$ cat config.mk
export PLATFORM = asap7
export DESIGN_NAME = seg_scan_decoder
export DESIGN_NICKNAME = d
export VERILOG_FILES = /design/src/rtl/seg_pkg.sv /design/src/rtl/seg_glyph_decode.sv /design/src/rtl/seg_scan_decoder.sv
export SDC_FILE = /design/constraint.sdc
export NUM_CORES = 1
export LEC_CHECK = 0
export ABC_AREA = 1
export BUFFER_PORTS_ARGS = -buffer_cell BUFx2_ASAP7_75t_R
export CAP_MARGIN = 20
export CELL_PAD_IN_SITES_DETAIL_PLACEMENT = 0
export CELL_PAD_IN_SITES_GLOBAL_PLACEMENT = 2
export CORE_ASPECT_RATIO = 0.75
export CORE_MARGIN = 1
export CORE_UTILIZATION = 46
export CORNER = BC
export CTS_CLUSTER_DIAMETER = 15
export DETAILED_ROUTE_END_ITERATION = 6
export GPL_TIMING_DRIVEN = 0
export PLACE_DENSITY_LB_ADDON = 0.25
export SYNTH_ARGS = -nofsm -noshare
export SYNTH_HDL_FRONTEND = slang
export SYNTH_HIERARCHICAL = 1
export SYNTH_MINIMUM_KEEP_SIZE = 0
export SYNTH_SLANG_ARGS = --single-unit
$ cat constraint.sdc
# times in ps, capacitances in fF
create_clock -name clk_50MHz -period 790 [get_ports clk_50MHz]
set_input_delay 79 -clock clk_50MHz [delete_from_list [all_inputs] [get_ports clk_50MHz]]
set_output_delay 79 -clock clk_50MHz [all_outputs]
set_load 1 [all_outputs]
$ cat src/rtl/seg_pkg.sv
// rtl/seg_pkg.sv - shared glyph, segment-pattern and status definitions for the seven-segment link
package seg_pkg;

    typedef logic [3:0] glyph_t;

    typedef enum logic [2:0] {
        ST_NONE  = 3'd0,
        ST_ON    = 3'd1,
        ST_OFF   = 3'd2,
        ST_ERR   = 3'd3,
        ST_OPEN  = 3'd4,
        ST_BLANK = 3'd7
    } status_e;

    localparam glyph_t GLYPH_BLANK = 4'd0;
    localparam glyph_t GLYPH_O     = 4'd1;
    localparam glyph_t GLYPH_N     = 4'd2;
    localparam glyph_t GLYPH_F     = 4'd3;
    localparam glyph_t GLYPH_E     = 4'd4;
    localparam glyph_t GLYPH_R     = 4'd5;
    localparam glyph_t GLYPH_P     = 4'd6;
    localparam glyph_t GLYPH_BAD   = 4'd15;

    // Active-low {g,f,e,d,c,b,a}; dp is carried separately and never decoded.
    localparam logic [6:0] SEG_BLANK = 7'h7F;
    localparam logic [6:0] SEG_O     = 7'h40;
    localparam logic [6:0] SEG_N     = 7'h2B;
    localparam logic [6:0] SEG_F     = 7'h0E;
    localparam logic [6:0] SEG_E     = 7'h06;
    localparam logic [6:0] SEG_R     = 7'h2F;
    localparam logic [6:0] SEG_P     = 7'h0C;

    function automatic status_e frame_status(input logic [15:0] frame);
        status_e st;
        st = ST_NONE;
        case (frame)
            {GLYPH_O, GLYPH_N, GLYPH_BLANK, GLYPH_BLANK}:     st = ST_ON;
            {GLYPH_O, GLYPH_F, GLYPH_F, GLYPH_BLANK}:         st = ST_OFF;
            {GLYPH_E, GLYPH_R, GLYPH_R, GLYPH_BLANK}:         st = ST_ERR;
            {GLYPH_O, GLYPH_P, GLYPH_E, GLYPH_N}:             st = ST_OPEN;
            {GLYPH_BLANK, GLYPH_BLANK, GLYPH_BLANK, GLYPH_BLANK}: st = ST_BLANK;
            default:                                          st = ST_NONE;
        endcase
        return st;
    endfunction

endpackage

$ cat src/rtl/seg_glyph_decode.sv
// rtl/seg_glyph_decode.sv - maps active-low seven-segment patterns to glyph codes
module seg_glyph_decode
    import seg_pkg::*;
(
    input  logic [6:0] seg,
    output logic [3:0] glyph
);

    always_comb begin
        case (seg)
            SEG_BLANK: glyph = GLYPH_BLANK;
            SEG_O:     glyph = GLYPH_O;
            SEG_N:     glyph = GLYPH_N;
            SEG_F:     glyph = GLYPH_F;
            SEG_E:     glyph = GLYPH_E;
            SEG_R:     glyph = GLYPH_R;
            SEG_P:     glyph = GLYPH_P;
            default:   glyph = GLYPH_BAD;
        endcase
    end

endmodule

$ cat src/rtl/seg_scan_decoder.sv
// rtl/seg_scan_decoder.sv - reassembles scanned four-digit frames and reports a debounced status word
module seg_scan_decoder
    import seg_pkg::*;
#(
    parameter int SETTLE        = 4,
    parameter int FRAME_TIMEOUT = 2_000_000
) (
    input  logic        clk_50MHz,
    input  logic        reset,
    input  logic [7:0]  seg,
    input  logic [3:0]  digit,
    output logic [2:0]  status,
    output logic        status_valid,
    output logic [15:0] glyph,
    output logic        stale
);

    localparam int SW = $clog2(SETTLE + 1);
    localparam int TW = $clog2(FRAME_TIMEOUT + 1);
    localparam logic [SW-1:0] SETTLE_MAX = SW'(SETTLE);
    localparam logic [SW-1:0] SETTLE_PRE = SW'(SETTLE - 1);
    localparam logic [TW-1:0] TO_MAX     = TW'(FRAME_TIMEOUT);
    localparam logic [TW-1:0] TO_PRE     = TW'(FRAME_TIMEOUT - 1);

    localparam logic [0:0] ACQUIRE = 1'b0;
    localparam logic [0:0] CONFIRM = 1'b1;

    logic [7:0]    seg_q;
    logic [3:0]    digit_q;
    logic [11:0]   in_prev;
    logic [SW-1:0] settle_cnt;
    logic [15:0]   slots;
    logic [3:0]    seen;
    logic [15:0]   prev_frame;
    logic [15:0]   frame_q;
    logic          match_q;
    logic [TW-1:0] to_cnt;
    logic [0:0]    state;
    status_e       status_q;
    status_e       confirm_status;

    logic [3:0]  cur_glyph;
    logic [1:0]  digit_idx;
    logic        digit_ok;
    logic        in_same;
    logic        settle_hit;
    logic        capture;
    logic        frame_done;
    logic        stale_entry;
    logic [3:0]  seen_next;
    logic [15:0] frame_next;

    seg_glyph_decode u_glyph_decode (
        .seg   (seg_q[6:0]),
        .glyph (cur_glyph)
    );

    always_comb begin
        digit_ok  = 1'b1;
        digit_idx = 2'd0;
        case (digit_q)
            4'b1110: digit_idx = 2'd0;
            4'b1101: digit_idx = 2'd1;
            4'b1011: digit_idx = 2'd2;
            4'b0111: digit_idx = 2'd3;
            default: digit_ok  = 1'b0;
        endcase
    end

    always_comb begin
        in_same    = ({digit_q, seg_q} == in_prev);
        settle_hit = in_same && (settle_cnt == SETTLE_PRE);
        capture    = settle_hit && digit_ok;
        seen_next  = seen | (4'b0001 << digit_idx);
        // A recapture leaves seen unchanged, so only the last missing digit can complete a frame.
        frame_done = capture && (seen_next == 4'hF);
        frame_next = slots;
        frame_next[{digit_idx, 2'b00} +: 4] = cur_glyph;
        stale_entry    = !frame_done && (to_cnt == TO_PRE);
        confirm_status = frame_status(frame_q);
    end

    always_ff @(posedge clk_50MHz or negedge reset) begin
        if (!reset) begin
            seg_q      <= 8'hFF;
            digit_q    <= 4'hF;
            in_prev    <= 12'hFFF;
            settle_cnt <= '0;
        end else begin
            seg_q   <= seg;
            digit_q <= digit;
            in_prev <= {digit_q, seg_q};
            // Zero is a parked state: an invalid digit pattern stays there until the bus moves.
            if (!in_same)
                settle_cnt <= SW'(1);
            else if (settle_hit && !digit_ok)
                settle_cnt <= '0;
            else if (settle_cnt != '0 && settle_cnt != SETTLE_MAX)
                settle_cnt <= settle_cnt + SW'(1);
        end
    end

    always_ff @(posedge clk_50MHz or negedge reset) begin
        if (!reset) begin
            slots      <= '0;
            seen       <= '0;
            prev_frame <= {4{GLYPH_BAD}};
            frame_q    <= '0;
            match_q    <= 1'b0;
            state      <= ACQUIRE;
        end else begin
            if (capture) begin
                slots <= frame_next;
                seen  <= frame_done ? 4'h0 : seen_next;
            end
            if (frame_done) begin
                frame_q    <= frame_next;
                match_q    <= (frame_next == prev_frame);
                prev_frame <= frame_next;
            end
            state <= (state == ACQUIRE && frame_done) ? CONFIRM : ACQUIRE;
        end
    end

    always_ff @(posedge clk_50MHz or negedge reset) begin
        if (!reset) begin
            status_q     <= ST_NONE;
            status_valid <= 1'b0;
            glyph        <= '0;
            to_cnt       <= '0;
        end else begin
            status_valid <= 1'b0;
            if (frame_done)
                to_cnt <= '0;
            else if (!stale)
                to_cnt <= to_cnt + TW'(1);
            if (state == CONFIRM && match_q) begin
                glyph        <= frame_q;
                status_q     <= confirm_status;
                status_valid <= (confirm_status != status_q);
            end else if (stale_entry) begin
                status_q     <= ST_NONE;
                status_valid <= (status_q != ST_NONE);
            end
        end
    end

    assign stale  = (to_cnt == TO_MAX);
    assign status = status_q;

endmodule
==> summary.txt, run 1 <==
Power and ir drop
  – Int Power: 295 uW
  – Peak supply drop: 1370 uV
  – Sw power: 148 uW
  – Switching share of total power: 33.3%
  – PD cells: 3550 mW/mm^2
  – Part of the power in registers: 32.2%
  – Total power: 443 uW
  – Leakage power: 65.0 nW
  – Combinational Power Share: 10.4%
  – Clock group share of total power: 57.4%

Worst setup path
  – Arrival time worst endpoint: 366 ps
  – Worst Path Class, Setup: register to register
  – CP endpoint kind: register
  – Critical Path Fanout Max: 5
  – CP Launch Type: register
  – Required time of the critical path: 846 ps

Detailed routing
  – DR pass1 iterations: 4
  – Via/cell ratio: 6.47
  – Antenna viol nets, final: 0
  – DRC viols: 0
  – Vias after detailed routing: 6971
  – Final wirelength: 1.98 mm
  – 1st-iter DRT viols: 115
  – WL/cell: 1.84 um

Placement
  – GPL Wtd Cong: 0.563
  – HPWL Detailed: 1.48 mm
  – Pre-CTS setup slack: 482 ps
  – Port Buffers: 34
  – DP Cell Count: 1045

Logic synthesis
  – Sequential area share after synthesis: 42.7%
  – Post-synth ARST share: 100%
  – Mapped Avg Cell Area: 0.137 um^2
  – Synthesis-stage register bit count: 122
  – Cells after synthesis: 792
  – Synth Flop Type: DFFASRHQNx1
  – Post-Synthesis Cell Area: 108 um^2
  – Commonest cells post-synth: DFFASRHQNx1 (122), INVx1 (121), NOR2x1 (104)
  – Cell with the most instances after synthesis: DFFASRHQNx1
  – Synth top area cells: DFFASRHQNx1 (43%), NOR2x1 (8.4%), NAND2x1 (7.7%)
  – Synth warnings: 33
  – Post-synth cell types: 34
  – Yosys top cell area share: 42.7%
  – Largest area contributor in the netlist: DFFASRHQNx1

Floorplanning
  – FP Rows: 48
  – Die X: 19.7 um
  – Top Ports: 35
  – Core Area: 229 um^2
  – Initial Util: 47.4%
  – Die H: 15.3 um
  – Die area: 302 um^2

CTS
  – Worst-skew pair later-pin latency: 63 ps
  – CTS tree: built
  – H-tree depth: 4
  – CTS root buffer: BUFx4
  – Hold_buf cts: 0
  – Post-cts repair resize count: 0
  – Clock Sinks: 122
  – Clock buffer depth: 2
  – CTS Buf Count: 17
  – # Post-CTS Setup Buffers: 0
  – Clock slew at reported path FFs: 13 ps

Final layout
  – Share of layout cells above drive strength 1: 18.7%
  – Area Growth Syn to Fin: 15.1%
  – Diodes inserted: 0
  – # nets final: 982
  – Post-route insts no fill: 1077

Timing
  – Slew @ Worst Pin: 115 ps
  – Final setup violation count: 0
  – Worst rel slew slack: 64.2%
  – Setup TNS: 0 ps
  – Slew Viols, Final: 0
  – FMAX: 3220 MHz
  – Final period utilization: 39.3%
  – Post-layout minimum cycle time: 311 ps
  – Unrepaired setup endpoints after global routing: no
  – Fin Clk Skew: 4.06 ps
  – Final hold violation count: 0
  – Setup ws final: 479 ps

Global routing
  – First-pass GRT wire length: 3.19 mm
  – Total congestion overflow: 0
  – Total GRT Usage: 8.45%
  – Vias in the first global route: 6418
  – Largest net degree at the start of global routing: 52

Run
  – Number of max-cap violations: 0

Hold path
  – Hold crit path type: primary input to register

Outcome
  – Status: finished clean
-- layout make-up --
| type | instances | area, um^2 |
|---|---|---|
| Fill cell | 1287 | 104 |
| Multi-Input combinational cell | 511 | 53.7 |
| Sequential cell | 122 | 46.2 |
| Inverter | 130 | 5.90 |
| Tie cell | 122 | 5.34 |
| Clock buffer | 18 | 3.60 |
| Timing Repair Buffer | 36 | 3.13 |
| Tap cell | 96 | 2.80 |
| Buffer | 28 | 2.49 |
| Clock inverter | 14 | 1.53 |
-- final timing paths --
kind / from / end / slack (ps) / cells past startpoint
setup / recovery: seg_q[5] / match_q / 479 / 17
max in group asynchronous: reset / prev_frame[5] / 654 / 2
min in group asynchronous: reset / settle_cnt[1] / 27 / 1
hold reg to reg: seg_q[7] / in_prev[7] / 38 / 1
hold / removal: seg[1] / seg_q[1] / 14 / 1
setup reg to reg: seg_q[5] / match_q / 479 / 17
-- critical path, stage by stage (launching register included) --
cell,delay [ps]
DFFASRHQNx1,44
INVx1,27
NOR2x2,16
NAND2x1,17
INVx1,16
OAI21x1,11
NAND2x2,13
NOR2x2,8
BUFx2,24
INVx1,27
NAND3x1,22
AOI21x1,10
NOR2x1,10
NOR2x1,9
NAND2x1,12
NOR2x1,13
NAND2x1,11
OAI21x1,7
-- stage by stage --
stage	hold WS, ps	instance area [um^2]	utilization, %
CTS	11.5	125	54.5
detailed placement	38.2	120	52.3
finish	14.1	125	54.5
global placement	37.8	119	52.0
floorplan	36.7	114	-
global route	9.51	125	54.5
-- cell usage in the layout, fill, tap and decap left out, types with 6 or more instances in the layout --
cell type      n
AO22x1         8
NOR2x1       104
AND4x1         7
DFFASRHQNx1  122
AND2x2        33
NAND3x1       39
NAND2x1       95
XOR2x2        13
NOR2x2        12
TIEHIx1      122
AOI21x1       38
AO21x1        62
AND3x1        25
OA21x2         6
NAND2x2        6
INVx1        121
BUFx3          7
BUFx2         50
INVx5          8
BUFx10        16
OAI21x1       41
-- kinds of logic after synthesis --
group | share of synthesized area [%]
flops | 42.7
compound gates | 16.4
simple gates | 31.2
xor+xnor | 1.92
buf+inv | 7.75
other cells | 0.0404
-- sequential cells by signal (all words and copies together), names as in the netlist --
register      flops
to_cnt           21
frame_q          16
glyph            16
prev_frame       16
slots            16
in_prev          12
seg_q             8
digit_q           4
seen              4
settle_cnt        3
status            3
match_q           1
state             1
status_valid      1
-- power groups by stage --
stage	logic, mW	clock network, mW	registers, mW
4_1_cts	0.0462	0.258	0.143
3_3_place_gp	0.0445	0	0.146
5_1_grt	0.0487	0.266	0.143
6_report	0.0461	0.254	0.143
2_1_floorplan	0.0351	0	0.146
3_5_place_dp	0.0461	0	0.146
-- metal layers --
metal / up-vias / part of all wire (%) / wire (um) / global-route usage (%)
M1: 2731 / - / - / -
M2: 3921 / 45 / 885 / 20.9
M3: 273 / 47 / 926 / 16.2
M4: 44 / 6.2 / 122 / 2.19
M5: 2 / 2.1 / 42 / 2.12
M6: 0 / 0 / 0 / 0
M7: - / 0 / 0 / 0
Power figures use the tool's default switching activity.
==> run 2, diff against run 1 <==
Settings changed: CORE_UTILIZATION 46 to 38.
Clock period 790 ps to 260 ps, I/O delays scaled along.
==> summary.txt, run 2 (synthesis gave the netlist of run 1 again) <==
Hold path
  – Hold crit path type: primary input to register (unchanged)

Timing
  – Slew Viols, Final: 0 (unchanged)
  – Final setup violation count: 1 (was 0)
  – Final period utilization: 106% (was 39.3%)
  – Setup TNS: -15.4 ps (was 0 ps)
  – FMAX: 3630 MHz (was 3220 MHz)
  – Fin Clk Skew: 8.41 ps (was 4.06 ps)
  – Final hold violation count: 0 (unchanged)
  – Setup ws final: -15.4 ps (was 479 ps)
  – Slew @ Worst Pin: 114 ps (was 115 ps)
  – Post-layout minimum cycle time: 275 ps (was 311 ps)
  – Worst rel slew slack: 64.3% (was 64.2%)
  – Unrepaired setup endpoints after global routing: yes (was no)

Floorplanning
  – Die X: 21.5 um (was 19.7 um)
  – Core Area: 278 um^2 (was 229 um^2)
  – Die H: 16.6 um (was 15.3 um)
  – Die area: 357 um^2 (was 302 um^2)
  – FP Rows: 53 (was 48)
  – Initial Util: 39.0% (was 47.4%)
  – Top Ports: 35 (unchanged)

Global routing
  – Total GRT Usage: 7.79% (was 8.45%)
  – Largest net degree at the start of global routing: 47 (was 52)
  – First-pass GRT wire length: 3.49 mm (was 3.19 mm)
  – Total congestion overflow: 0 (unchanged)
  – Vias in the first global route: 6720 (was 6418)

CTS
  – CTS tree: built (unchanged)
  – Clock slew at reported path FFs: 12 ps (was 13 ps)
  – Worst-skew pair later-pin latency: 67 ps (was 63 ps)
  – Clock Sinks: 122 (unchanged)
  – Clock buffer depth: 2 (unchanged)
  – CTS root buffer: BUFx4 (unchanged)
  – CTS Buf Count: 17 (unchanged)
  – H-tree depth: 4 (unchanged)

Placement
  – HPWL Detailed: 1.56 mm (was 1.48 mm)
  – GPL Wtd Cong: 0.548 (was 0.563)
  – Port Buffers: 34 (unchanged)
  – Pre-CTS setup slack: -26.4 ps (was 482 ps)
  – Post-detailed-placement cell area: 120 um^2 (about the same)

Detailed routing
  – DR pass1 iterations: 4 (unchanged)
  – WL/cell: 1.86 um (was 1.84 um)
  – M4 routed WL: 114 um (was 122 um)
  – M2 wire length: 1.00 mm (was 885 um)
  – DRC viols: 0 (unchanged)
  – Final wirelength: 2.18 mm (was 1.98 mm)
  – Vias after detailed routing: 7312 (was 6971)
  – 1st-iter DRT viols: 137 (was 115)
  – Via/cell ratio: 6.25 (was 6.47)
  – Antenna viol nets, final: 0 (unchanged)
  – M3 wire len: 1.02 mm (was 926 um)

Final layout
  – Post-route cell area: 133 um^2 (was 125 um^2)
  – Area Growth Syn to Fin: 23.0% (was 15.1%)
  – Max reg flops: 21 (unchanged)
  – FF+latch area: 46.2 um^2 (unchanged)
  – Fillcell total: 1493 (was 1287)
  – Commonest non-fill, non-tap cells in the layout: DFFASRHQNx1 (122), TIEHIx1 (122), INVx1 (111) (was DFFASRHQNx1 (122), TIEHIx1 (122), INVx1 (121))
  – Diodes inserted: 0 (unchanged)
  – Multi-input gate area: 54.8 um^2 (was 53.7 um^2)
  – Top reg by flops: to_cnt (unchanged)
  – # nets final: 1066 (was 982)
  – Final Core Density: 47.9% (was 54.5%)
  – Share of layout cells above drive strength 1: 27.0% (was 18.7%)

Outcome
  – Status: finished, violations left (was finished clean)
  – Failing checks: setup timing

Worst setup path
  – Critical Path Fanout Max: 6 (was 5)
  – Required time of the critical path: 307 ps (was 846 ps)
  – Worst Path Class, Setup: register to register (unchanged)
  – CP endpoint kind: register (unchanged)
  – Arrival time worst endpoint: 322 ps (was 366 ps)
  – CP Launch Type: register (unchanged)

Run
  – Number of max-cap violations: 0 (unchanged)

Power and ir drop
  – Total power: 1.39 mW (was 443 uW)
  – PD cells: 10400 mW/mm^2 (was 3550 mW/mm^2)
  – Peak supply drop: 4870 uV (was 1370 uV)
  – Leakage power: 72.5 nW (was 65.0 nW)
-- run 2: cell types whose count changed in the layout (fill, tap and decap cells not counted), moves of 4 or more --
cell,change
BUFx6f,+7
NAND2x1,-4
NAND3x2,+6
INVx2,+5
BUFx2,+49
NAND3x1,-6
BUFx3,+30
INVx1,-10
INVx5,-6
NAND2x2,+4
-- run 2: layer usage --
metal / up-vias / GRT usage [%] / share of wire, %
M5: 0 / 1.94 / 2.0
M4: 46 / 2.30 / 5.2
M2: 4156 / 19.8 / 46
M3: 217 / 14.4 / 47
M7: - / 0 / 0
M6: 0 / 0 / 0
M1: 2893 / - / -
-- run 2: repair_timing --
item	in CTS	in global routing
hold buffers	53	0
pin swaps	14	19
hold endpoints to repair	43	0
setup buffers	19	15
endpoints found under the setup margin	68	69
gates resized for setup	16	13
-- run 2: worst max-delay path: stages (launching register included) --
cell,delay [ps]
DFFASRHQNx1,43
INVx1,14
BUFx6f,16
AND2x4,17
NAND2x2,8
NOR2x2,11
NOR2x2,9
NAND2x2,17
OAI21x1,11
BUFx6f,17
INVx6,9
NAND3x1,9
AOI21x1,11
NOR2x1,10
NOR2x1,10
NAND2x1,8
NOR2x1,12
NAND2x1,8
OAI21x1,9
-- run 2: layout make-up --
cell class | instances | area share (%)
repair buffers | 123 | 7.66
tie cells | 122 | 4.00
inverters | 130 | 4.67
flip-flops and latches | 122 | 34.7
plain buffers | 25 | 1.87
multi-input cells | 511 | 41.1
clock buffers | 22 | 3.12
well taps | 106 | 2.32
clock inverters | 9 | 0.569
-- run 2: per-stage QoR --
stage	hold WS, ps	instances
after floorplan	0.208	913
after global placement	27.1	1053
after detailed placement	27.1	1055
after CTS	5.90	1155
after global routing	1.36	1170
final	5.45	1170
-- run 2: final timing paths --
| path | start | end | slack (ps) | cells after the start |
|---|---|---|---|---|
| hold reg to reg | seg_q[2] | in_prev[2] | 38 | 1 |
| max in group asynchronous | reset | in_prev[6] | 179 | 5 |
| setup / recovery | seg_q[2] | match_q | -15 | 18 |
| setup reg to reg | seg_q[2] | match_q | -15 | 18 |
| hold / removal | seg[4] | seg_q[4] | 5 | 5 |
| min in group asynchronous | reset | to_cnt[20] | 10 | 5 |
-- run 2: power breakdown --
group / switching (mW) / internal (mW) / total (mW)
clock network: 0.317 / 0.463 / 0.780
logic: 0.111 / 0.0672 / 0.178
registers: 0.00404 / 0.431 / 0.435
==> run 3, diff against run 2 <==
Settings changed: SYNTH_HIERARCHICAL 1 to unset, SYNTH_MINIMUM_KEEP_SIZE 0 to unset.
==> summary.txt, run 3 <==
Placement
  – GPL Wtd Cong: 0.562 (was 0.548)
  – Port Buffers: 34 (unchanged)
  – Pre-CTS setup slack: -19.9 ps (was -26.4 ps)
  – DP Cell Count: 963 (was 1055)
  – Post-detailed-placement cell area: 111 um^2 (was 120 um^2)
  – HPWL Detailed: 1.41 mm (was 1.56 mm)

Worst setup path
  – Critical Path Max Stage Delay: 42 ps (was 43 ps)
  – CP Launch Type: register (unchanged)
  – R2r setup slk: 2 ps (was -15 ps)
  – Required time of the critical path: 307 ps (about the same)
  – Critical Path Fanout Max: 5 (was 6)
  – Arrival time worst endpoint: 304 ps (was 322 ps)
  – Worst path bufs/invs: 2 (was 4)
  – Cell mode on critical path: NAND2x2 (was NOR2x1)
  – CP Cell Sequence: BUFx6f -> NAND2x2 -> NOR2x1 -> NAND2x2 -> BUFx3 -> NAND3x1 -> AOI21x1 -> AOI21x1 -> XOR2x2 -> NAND2x2 -> NOR2x1 -> NAND2x1 -> OAI21x1 (was INVx1 -> BUFx6f -> AND2x4 -> NAND2x2 -> NOR2x2 -> NOR2x2 -> NAND2x2 -> OAI21x1 -> BUFx6f -> INVx6 -> NAND3x1 -> AOI21x1 -> NOR2x1 -> NOR2x1 -> NAND2x1 -> NOR2x1 -> NAND2x1 -> OAI21x1)
  – Reg-to-Reg Start: seg_q[0] (was seg_q[2])
  – Cells on worst reg2reg path: 13 (was 18)
  – Worst Path Class, Setup: register to register (unchanged)
  – CP endpoint kind: register (unchanged)
  – R2R Path End: match_q (unchanged)
  – Largest delay contributor family on the critical path: simple AND/OR/NAND/NOR gates (unchanged)
  – CP max stage cell: DFFASRHQNx1 (unchanged)

Logic synthesis
  – Post-synth cell types: 38 (was 34)
  – Mapped Avg Cell Area: 0.141 um^2 (was 0.137 um^2)
  – Commonest cells post-synth: DFFASRHQNx1 (122), INVx1 (102), NOR2x1 (102) (was DFFASRHQNx1 (122), INVx1 (121), NOR2x1 (104))
  – Post-synth ARST share: 100% (unchanged)
  – Cells after synthesis: 704 (was 792)
  – Synth Flop Type: DFFASRHQNx1 (unchanged)
  – Yosys top cell area share: 46.4% (was 42.7%)
  – Largest area contributor in the netlist: DFFASRHQNx1 (unchanged)
  – Synthesis-stage register bit count: 122 (unchanged)
  – Synth top area cells: DFFASRHQNx1 (46%), NOR2x1 (9.0%), NAND2x1 (6.5%) (was DFFASRHQNx1 (43%), NOR2x1 (8.4%), NAND2x1 (7.7%))
  – Synth warnings: 1 (was 33)
  – Cell with the most instances after synthesis: DFFASRHQNx1 (unchanged)
  – Sequential area share after synthesis: 46.4% (was 42.7%)
  – Post-Synthesis Cell Area: 99.6 um^2 (was 108 um^2)

Timing
  – Setup TNS: 0 ps (was -15.4 ps)
  – FMAX: 3880 MHz (was 3630 MHz)
  – Worst Hold Slack: 5.10 ps (was 5.45 ps)
  – Slew @ Worst Pin: 105 ps (was 114 ps)
  – Unrepaired setup endpoints after global routing: yes (unchanged)
  – Setup ws final: 2.23 ps (was -15.4 ps)
  – Final setup violation count: 0 (was 1)
  – Fin Clk Skew: 4.41 ps (was 8.41 ps)
  – Post-layout minimum cycle time: 258 ps (was 275 ps)
  – Worst rel slew slack: 67.1% (was 64.3%)
  – Final hold violation count: 0 (unchanged)
  – Slew Viols, Final: 0 (unchanged)
  – Final period utilization: 99.1% (was 106%)

Hold path
  – Hold crit path type: primary input to asynchronous set/reset pin (was primary input to register)

Detailed routing
  – Via/cell ratio: 6.17 (was 6.25)
  – Final wirelength: 1.94 mm (was 2.18 mm)
  – Antenna viol nets, final: 0 (unchanged)
  – Vias after detailed routing: 6677 (was 7312)
  – DRC viols: 0 (unchanged)
  – DR pass1 iterations: 4 (unchanged)
  – M2 wire length: 879 um (was 1.00 mm)
  – M3 wire len: 911 um (was 1.02 mm)
  – WL/cell: 1.79 um (was 1.86 um)
  – 1st-iter DRT viols: 119 (was 137)
  – M4 routed WL: 97 um (was 114 um)

Final layout
  – Top reg by flops: to_cnt (unchanged)
  – Post-route insts no fill: 1082 (was 1170)
  – Diodes inserted: 0 (unchanged)
  – Final Core Density: 48.1% (was 47.9%)
  – Share of layout cells above drive strength 1: 29.4% (was 27.0%)
  – Area Growth Syn to Fin: 23.8% (was 23.0%)
  – Post-route cell area: 123 um^2 (was 133 um^2)
  – # nets final: 981 (was 1066)
  – Commonest non-fill, non-tap cells in the layout: DFFASRHQNx1 (122), TIEHIx1 (122), INVx1 (102) (was DFFASRHQNx1 (122), TIEHIx1 (122), INVx1 (111))
  – Max reg flops: 21 (unchanged)

Power and ir drop
  – Peak supply drop: 5030 uV (was 4870 uV)
  – Total power: 1.35 mW (was 1.39 mW)
  – Leakage power: 68.6 nW (was 72.5 nW)
  – PD cells: 11000 mW/mm^2 (was 10400 mW/mm^2)

CTS
  – H-tree depth: 4 (unchanged)
  – Clock buffer depth: 2 (unchanged)
  – Clock Sinks: 122 (unchanged)
  – CTS Buf Count: 17 (unchanged)
  – CTS tree: built (unchanged)
  – CTS root buffer: BUFx4 (unchanged)
  – Clock slew at reported path FFs: 12 ps (about the same)
  – Worst-skew pair later-pin latency: 63 ps (was 67 ps)

Floorplanning
  – Initial Util: 38.8% (was 39.0%)
  – Die area: 332 um^2 (was 357 um^2)
  – Die X: 20.7 um (was 21.5 um)
  – Core Area: 257 um^2 (was 278 um^2)
  – Top Ports: 35 (unchanged)
  – Die H: 16.0 um (was 16.6 um)
  – FP Rows: 51 (was 53)

Outcome
  – Status: finished clean (was finished, violations left)

Global routing
  – Vias in the first global route: 6267 (was 6720)
  – First-pass GRT wire length: 3.15 mm (was 3.49 mm)
  – Total congestion overflow: 0 (unchanged)
  – Total GRT Usage: 7.44% (was 7.79%)
  – Largest net degree at the start of global routing: 54 (was 47)

Run
  – Number of max-cap violations: 0 (unchanged)
run 3: cell types whose count changed after synthesis, sizes merged, moves of 8 or more:
cell	change
NAND3	-27
OAI21	-22
NAND2	-18
OA21	+13
AOI21	-12
INV	-12
XNOR2	+10
AO21	+9
AO22	-8
BUF	-8
run 3: how the worst max path moves through the flow:
stage / start / to / slack (ps) / cells after the start
finish: seg_q[0] / match_q / 2 / 13
global route: seg_q[0] / match_q / -8 / 13
CTS: seg_q[2] / match_q / -4 / 14
detailed placement: digit_q[1] / match_q / -20 / 13
global placement: digit_q[1] / match_q / -19 / 13
floorplan: seg_q[1] / match_q / 4 / 11
run 3: cells by family after synthesis:
kind of cell,share of synthesized area (%)
buffers and inverters,7.67
DFF,46.4
and+or+nand+nor,28.1
other,0.0439
xor gates and xnor gates,3.38
AOI/OAI and AO/OA,14.4
run 3: routing by layer:
metal  global-route usage (%)  up-vias  share of wire (%)
M1                          -     2609                  -
M2                       18.5     3809                 45
M3                       14.1      218                 47
M4                       1.99       41                5.0
M5                       1.93        0                2.4
M6                          0        0                  0
M7                          0        -                  0
run 3: timing repair:
item,CTS,global route
endpoints found under the hold margin,37,0
hold buffers,51,0
pin swaps,4,24
endpoints found under the setup margin,75,33
gates resized for setup,2,3
setup buffers,11,25
run 3: where the power goes:
group / switching (mW) / leakage (nW) / total, mW / internal [mW]
clock: 0.335 / 4.42 / 0.770 / 0.436
combinational: 0.0869 / 51.5 / 0.146 / 0.0591
sequential: 0.00509 / 12.7 / 0.435 / 0.430
total: 0.427 / 68.6 / 1.35 / 0.925
run 3: worst reg2reg max path, delay by kind of cell (launching register included):
family | cells | stage delay, ps
DFF | 1 | 42
buffers and inverters | 2 | 36
xor gates and xnor gates | 1 | 31
AOI/OAI and AO/OA | 3 | 53
and+or+nand+nor | 7 | 79
run 3: final cells by class:
type                            count  area [um^2]
Buffer                             20         2.17
Tie cell                          122         5.34
Fill cell                        1349          133
Tap cell                          102         2.97
Clock buffer                       19         3.78
Multi-Input combinational cell    443         45.8
Clock inverter                     13         1.12
Timing Repair Buffer              123         10.2
Inverter                          118         5.60
Sequential cell                   122         46.2
